--- config.mk ---
export PLATFORM = ihp-sg13g2
export DESIGN_NAME = ysyx_22040386_ifu
export DESIGN_NICKNAME = d
export VERILOG_FILES = /design/src/rtl/ysyx_22040386_ifu_pkg.sv /design/src/rtl/ysyx_22040386_ifu.sv
export SDC_FILE = /design/constraint.sdc
export NUM_CORES = 1
export LEC_CHECK = 0
export BUFFER_PORTS_ARGS = -buffer_cell sg13g2_buf_2
export CORE_UTILIZATION = 54
export CTS_CLUSTER_SIZE = 4
export DETAILED_ROUTE_END_ITERATION = 8
export GPL_TIMING_DRIVEN = 0
export PLACE_DENSITY = 0.88
export SLEW_MARGIN = 20
export SYNTH_ARGS = -nofsm -noshare
export SYNTH_HDL_FRONTEND = slang
export SYNTH_SLANG_ARGS = --single-unit
--- constraint.sdc ---
create_clock -name clk -period 2.4 [get_ports clk]
set_clock_uncertainty 0.1 [all_clocks]
set_input_delay 0.48 -clock clk [delete_from_list [all_inputs] [get_ports clk]]
set_output_delay 0.48 -clock clk [all_outputs]
set_load 0.02 [all_outputs]
--- src/rtl/ysyx_22040386_ifu_pkg.sv ---
`default_nettype none
// ============================================================================
// Module      : ysyx_22040386_ifu_pkg
// Description : Shared constants and FSM state encoding for the NPC fetch unit.
// Revision    : 1.0 - initial release
// ============================================================================
package ysyx_22040386_ifu_pkg;

    localparam logic [63:0] RESET_PC_DEFAULT = 64'h8000_0000;
    localparam logic [31:0] EBREAK_INST      = 32'h0010_0073;
    localparam logic [63:0] PC_STEP          = 64'd4;

    typedef enum logic [2:0] {
        ST_IDLE = 3'd0,
        ST_REQ  = 3'd1,
        ST_WAIT = 3'd2,
        ST_HOLD = 3'd3,
        ST_HALT = 3'd4
    } ifu_state_t;

endpackage
`default_nettype wire

--- src/rtl/ysyx_22040386_ifu.sv ---
`default_nettype none
// ============================================================================
// Module      : ysyx_22040386_ifu
// Description : Single-outstanding instruction fetch unit with redirect/halt.
// Revision    : 1.0 - initial release
// ============================================================================
module ysyx_22040386_ifu
    import ysyx_22040386_ifu_pkg::*;
#(
    parameter logic [63:0] RESET_PC = RESET_PC_DEFAULT
) (
    input  logic        clk,
    input  logic        rst_n,
    output logic        imem_req_valid,
    input  logic        imem_req_ready,
    output logic [63:0] imem_addr,
    input  logic        imem_rsp_valid,
    input  logic [31:0] imem_rsp_data,
    output logic        inst_valid,
    input  logic        inst_ready,
    output logic [31:0] inst,
    output logic [63:0] inst_pc,
    input  logic        redirect_valid,
    input  logic [63:0] redirect_pc,
    output logic        halted,
    output logic        fetch_fault,
    output logic [63:0] inst_cnt
);

    ifu_state_t  r_state;
    logic [63:0] r_pc;
    logic        r_kill;
    logic [31:0] r_inst;
    logic [63:0] r_inst_pc;
    logic        r_fault;
    logic [63:0] r_cnt;

    logic        w_redir_ok;
    logic        w_redir_bad;

    assign w_redir_ok  = redirect_valid & (redirect_pc[1:0] == 2'b00);
    assign w_redir_bad = redirect_valid & (redirect_pc[1:0] != 2'b00);

    // Handshake outputs are pure state decodes, so no input reaches them combinationally.
    assign imem_req_valid = (r_state == ST_REQ);
    assign inst_valid     = (r_state == ST_HOLD);
    assign halted         = (r_state == ST_HALT);
    assign imem_addr      = r_pc;
    assign inst           = r_inst;
    assign inst_pc        = r_inst_pc;
    assign fetch_fault    = r_fault;
    assign inst_cnt       = r_cnt;

    always_ff @(posedge clk or negedge rst_n) begin
        if (!rst_n) begin
            r_state   <= ST_IDLE;
            r_pc      <= RESET_PC;
            r_kill    <= 1'b0;
            r_inst    <= 32'd0;
            r_inst_pc <= 64'd0;
            r_fault   <= 1'b0;
            r_cnt     <= 64'd0;
        end else begin
            case (r_state)
                ST_IDLE: begin
                    if (w_redir_bad) begin
                        r_fault <= 1'b1;
                        r_state <= ST_HALT;
                    end else begin
                        if (w_redir_ok) begin
                            r_pc <= redirect_pc;
                        end
                        r_state <= ST_REQ;
                    end
                end

                ST_REQ: begin
                    if (w_redir_bad) begin
                        r_fault <= 1'b1;
                        r_state <= ST_HALT;
                    end else begin
                        if (w_redir_ok) begin
                            r_pc <= redirect_pc;
                        end
                        // An accepted request whose address was just redirected must be dropped.
                        if (imem_req_ready) begin
                            r_kill  <= w_redir_ok;
                            r_state <= ST_WAIT;
                        end
                    end
                end

                ST_WAIT: begin
                    if (w_redir_bad) begin
                        r_kill  <= 1'b0;
                        r_fault <= 1'b1;
                        r_state <= ST_HALT;
                    end else if (w_redir_ok) begin
                        r_pc <= redirect_pc;
                        // A same-cycle response is the stale one; nothing is left outstanding.
                        if (imem_rsp_valid) begin
                            r_kill  <= 1'b0;
                            r_state <= ST_REQ;
                        end else begin
                            r_kill <= 1'b1;
                        end
                    end else if (imem_rsp_valid) begin
                        if (r_kill) begin
                            r_kill  <= 1'b0;
                            r_state <= ST_REQ;
                        end else begin
                            r_inst    <= imem_rsp_data;
                            r_inst_pc <= r_pc;
                            r_state   <= ST_HOLD;
                        end
                    end
                end

                ST_HOLD: begin
                    if (inst_ready) begin
                        r_cnt <= r_cnt + 64'd1;
                    end
                    if (w_redir_bad) begin
                        r_fault <= 1'b1;
                        r_state <= ST_HALT;
                    end else if (inst_ready && (r_inst == EBREAK_INST)) begin
                        r_state <= ST_HALT;
                    end else if (w_redir_ok) begin
                        r_pc    <= redirect_pc;
                        r_state <= ST_REQ;
                    end else if (inst_ready) begin
                        r_pc    <= r_pc + PC_STEP;
                        r_state <= ST_REQ;
                    end
                end

                ST_HALT: begin
                    r_state <= ST_HALT;
                end

                default: begin
                    r_state <= ST_IDLE;
                end
            endcase
        end
    end

endmodule
`default_nettype wire

# Word level (Yosys, flattened, before mapping)
# Cells that the tools add are included.
# op_classes
n_addsub,2
n_mul,0
n_div,0
magnitude_cmp,0
n_eq_ne,16
shifts,0
mux,27
n_bitwise,5
n_reduce_logical,14
# ops
operator,n
$mux W64,6
$pmux W64 S2,1
$add A64 B1 Y64 const B,1
$add A64 B3 Y64 const B,1
$mux W3,11
$eq A32 B21 Y1 const B,1
$pmux W3 S5,1
$ne A2 B2 Y1 const B,4
$eq A3 B2 Y1 const B,2
$mux W1,6
$ne A3 B1 Y1 const B,2
$reduce_and A6 Y1,1
$reduce_bool A2 Y1,3
$ne A5 B1 Y1 const B,1
$reduce_and A5 Y1,1
$ne A2 B1 Y1 const B,2
$ne A4 B4 Y1 const B,1
$reduce_and A2 Y1,2
$reduce_and A4 Y1,1
$reduce_or A4 Y1,1
$eq A3 B1 Y1 const B,1
$eq A3 B3 Y1 const B,1
$logic_not A3 Y1,1
$ne A3 B3 Y1 const B,1
8 further kinds,11
# word_totals
reg_bits,229
latchBits,0
mem_bits_rw,0
mem_bits_ro,0
in_bits,102
word_cells,71
n_memories,0

# Logic depth before layout (Yosys ltp)
# depth
ltp_word,6
mapped_depth,11

# Worst setup path before layout
# Ideal clock, no wire load.
# synth_path
path_kind,input-to-reg
from,input inst_ready
to,register r_cnt[62] (netlist: inst_cnt[62])
setup_time_ns,0.125
arrival_ns,1.525
path_slack_ns,0.650
path_stages,8
path_buffers,2
path_cell_list,inv_1 -> nor4_2 -> nand4_1 -> buf_4 -> nor4_2 -> buf_8 -> nand4_1 -> xnor2_1
# synth_between
elab_chain_len,1
# synth_lines
item,line_no,text
start: declaration,ysyx_22040386_ifu.sv:20,"input logic inst_ready,"
$reduce_and A2 Y1 (no source line),n/a,
end signal: assignment,ysyx_22040386_ifu.sv:121,r_cnt <= r_cnt + 64'd1;
end: declaration,ysyx_22040386_ifu.sv:36,logic [63:0] r_cnt;
# Every way passes these cells.
# A chain may end at the register's enable or synchronous reset.

# Final worst setup path
# layout_path
from,register r_pc[20] (netlist: imem_addr[20])
to,register r_pc[38] (netlist: imem_addr[38])
# layout_between
elab_chain_len,6
# layout_lines
item,line_no,text
start: declaration,ysyx_22040386_ifu.sv:31,logic [63:0] r_pc;
start signal: assignment,ysyx_22040386_ifu.sv:71,r_pc <= redirect_pc;
start signal: assignment,ysyx_22040386_ifu.sv:83,r_pc <= redirect_pc;
start signal: assignment,ysyx_22040386_ifu.sv:99,r_pc <= redirect_pc;
$add A64 B3 Y64,ysyx_22040386_ifu.sv:132,r_pc <= r_pc + PC_STEP;
$mux W64,ysyx_22040386_ifu.sv:131,end else if (inst_ready) begin
$mux W64,ysyx_22040386_ifu.sv:128,end else if (w_redir_ok) begin
$mux W64,ysyx_22040386_ifu.sv:126,end else if (inst_ready && (r_inst == EBREAK_INST)) begin
$mux W64,ysyx_22040386_ifu.sv:123,if (w_redir_bad) begin
$pmux W64 S2,ysyx_22040386_ifu.sv:64,case (r_state)
# Every way passes these cells. The select of a mux whose other input is x is not followed.

==> metrics.md <==
| Metric | Value |
|---|---|
| LEAKAGE | `815 nW` |
| Fmax | `447 MHz` |
| Area grow syn2layout | `36.3%` |
| DR iter-0 viols | `1020` |
| Pwr Total | `18.4 mW` |
| Distinct cells, synth | `35` |
| Post-placement cell area | `0.0240 mm^2` |
| Antenna viol nets, final | `0` |
| Post-DR wirelength/cell | `38.1 um` |
| I/O Buffers | `328` |
| Violated checks | `fanout limit` |
| Synth Area per Inst | `18.2 um^2` |
| Final nets | `1729` |
| Critical path class | `reg2reg` |
| Clock-pin slew of the registers on the worst-case setup and hold paths | `0.02 ns` |
| Synthesized flop and latch total | `229` |
| Req. time, crit path | `2.55 ns` |
| Nature of the critical path endpoint | `register` |
| Post-synth top area cell | `dfrbpq_1` |
| IO Pins | `330` |
| Vias/cell | `6.97` |
| Core Region | `0.0366 mm^2` |
| Slowest stage delay, CP | `0.35 ns` |
| Initial Util | `55.7%` |
| Worst-path cell chain | `buf_2 > nand4_1 > nor3_1 > nand4_1 > buf_4 > buf_1 > buf_4 > buf_1 > o21ai_1 > a21oi_1 > a21oi_1` |
| Maximum vdd drop | `0.0115 V` |
| Startpoint Class | `register` |
| Sink Count | `229` |
| Max Slew Vio Count | `0` |
| Hold_ws | `0.180 ns` |
| Maxcap violations | `0` |
| CTS HTree Levels | `4` |
| Sequential area share after synthesis | `55.1%` |
| CTS tree | `done` |
| Mapped Cells | `1121` |
| Share of layout cells above drive strength 1 | `27.3%` |
| P_sw | `5.09 mW` |
| Number of buffers created by CTS | `75` |
| Initial antenna violation count | `0` |
| Full die area | `0.0525 mm^2` |
| Top delay family on crit path | `buffers and inverters` |
| Synth top area share | `55.1%` |
| Total iterations of the first detailed-routing run | `5` |
| Die width | `229 um` |
| Most used flip-flop cell after synthesis | `dfrbpq_1` |
| Max-fanout violation count | `1` |
| Final HPWL DP | `45000 um` |
| Slew of the pin with the lowest slew margin | `0.452 ns` |
| Global-route wire length before repair | `89700 um` |
| Sequential power share | `41.2%` |
| Sw Ratio | `27.7%` |
| Clock share of power | `35.6%` |
| Placer congestion estimate | `0.588` |
| Design area | `0.0277 mm^2` |
| Antenna diode count | `0` |
| Synth top cells by count | `229 x dfrbpq_1, 125 x o21ai_1, 99 x nand2_1, 70 x buf_1, 69 x mux2_1` |
| HP Class | `reg2reg` |
| Status | `finished, violations left` |
| Clock tree root driver cell | `buf_8` |
| Power Density | `663 mW/mm^2` |
| Combinational Power Share | `23.2%` |
| Yosys warns | `1` |
| Slowest stage cell, crit path | `nor3_1` |
| Total grt overflow | `0` |
| Final period util | `93.2%` |
| Count leader, synth | `dfrbpq_1` |
| RSZ-0062 raised after global routing | `false` |
| Syn nets | `1223` |
| Largest net degree at the start of global routing | `17` |
| Cell row count | `50` |
| TAP cells | `0` |
| DIE HEIGHT | `229 um` |
| Max_slew headroom | `82.0%` |
| Top cells by area, synth | `dfrbpq_1 55%, mux2_1 6.2%, o21ai_1 5.6%, nand2_1 3.5%, xnor2_1 3.3%` |
| Int Pwr | `13.3 mW` |
| Clock Tree Buf Depth | `3` |
| Drt total wl | `62200 um` |
| Critical path arrival | `2.39 ns` |
| Worst skew pair latency | `0.39 ns` |
| Final Hold Viols | `0` |
| Netlist Area Pre-Place | `0.0204 mm^2` |
| Vias in the first global route | `11100` |
| Fin Setup TNS | `0 ns` |
| Worst Path Buf+Inv | `5` |
| Worst Path Max Fanout | `8` |
| Min cycle time layout | `2.24 ns` |
| Via Count | `11400` |
| Final setup violation count | `0` |
| Cts hold-fix bufs | `0` |
| Tot GR Track Use | `15.2%` |
| Detailed-route DRC error count | `0` |
## path summary, 6_finish.rpt
path / slack (ns) / end / depth (start not counted) / start
hold / removal: 0.18 / inst_pc[56] / 2 / inst_pc[56]
max in group asynchronous: 0.91 / inst_pc[31] / 5 / rst_n
min in group asynchronous: 0.41 / r_state[2] / 2 / rst_n
setup reg to reg: 0.16 / imem_addr[38] / 11 / imem_addr[20]
hold reg to reg: 0.18 / inst_pc[56] / 2 / inst_pc[56]
setup / recovery: 0.16 / imem_addr[38] / 11 / imem_addr[20]
## layout make-up
type                       instances  area [um^2]
sequential                       229        11200
fill                            1418         8820
multi-input combinational        757         8080
timing repair buffer             429         3720
clock buffer                      81         3650
buffer                            90          813
inverter                          45          245
clock inverter                     2         12.7
## flip-flops by register name, summed over array words and instances (netlist names)
name         flops
imem_addr       64
r_kill           1
inst            32
inst_cnt        64
fetch_fault      1
r_state          3
inst_pc         64
## logic make-up after synthesis
group | Yosys count | synth area share, %
muxes | 69 | 6.15
buffers and inverters | 135 | 5.20
xor gates and xnor gates | 64 | 4.56
AOI/OAI and AO/OA | 227 | 10.7
and+or+nand+nor | 397 | 18.3
DFF | 229 | 55.1
## cell usage in the layout, fill, tap and decap left out, types with 40 or more instances in the layout
cell type,count
buf_2,341
dfrbpq_1,229
buf_1,166
o21ai_1,125
nand2_1,99
buf_16,81
mux2_1,69
a21oi_1,57
nand3_1,48
inv_1,46
xnor2_1,46
nor2_1,40
## per-layer routing
metal | wire [um] | track usage [%]
Metal2 | 29200 | 37.3
Metal5 | 130 | 0
Metal4 | 5960 | 2.15
Metal3 | 26900 | 22.9
## stage by stage
| stage | std cells | setup slack (ns) | util, % |
|---|---|---|---|
| after floorplan | 1121 | 0.650 | - |
| final | 1633 | 0.163 | 75.9 |
| after CTS | 1625 | 0.0374 | 75.7 |
| after global placement | 1449 | -1.19 | 63.8 |
| after global routing | 1633 | 0.0307 | 75.9 |
| after detailed placement | 1542 | -0.118 | 65.7 |
## tightest hold or removal path: stages (launching register included)
cell and delay (ns):
dfrbpq_1 0.17, nand2_1 0.04, o21ai_1 0.04
## repair_timing
action / 4_1_cts / 5_1_grt
pin swaps: 0 / 2
setup endpoints to repair: 1 / 19
cloned: 0 / 0
gates resized for setup: 1 / 2
setup buffers: 0 / 8
## power groups by stage
stage	Combinational (mW)	Sequential (mW)	Clock, mW
after detailed placement	4.14	7.55	0
after global routing	4.54	7.67	6.73
after floorplan	1.61	8.05	0
final	4.27	7.57	6.56
after CTS	4.22	7.55	6.54
after global placement	3.93	7.54	0
No activity file was read; power rests on OpenSTA's default activity.
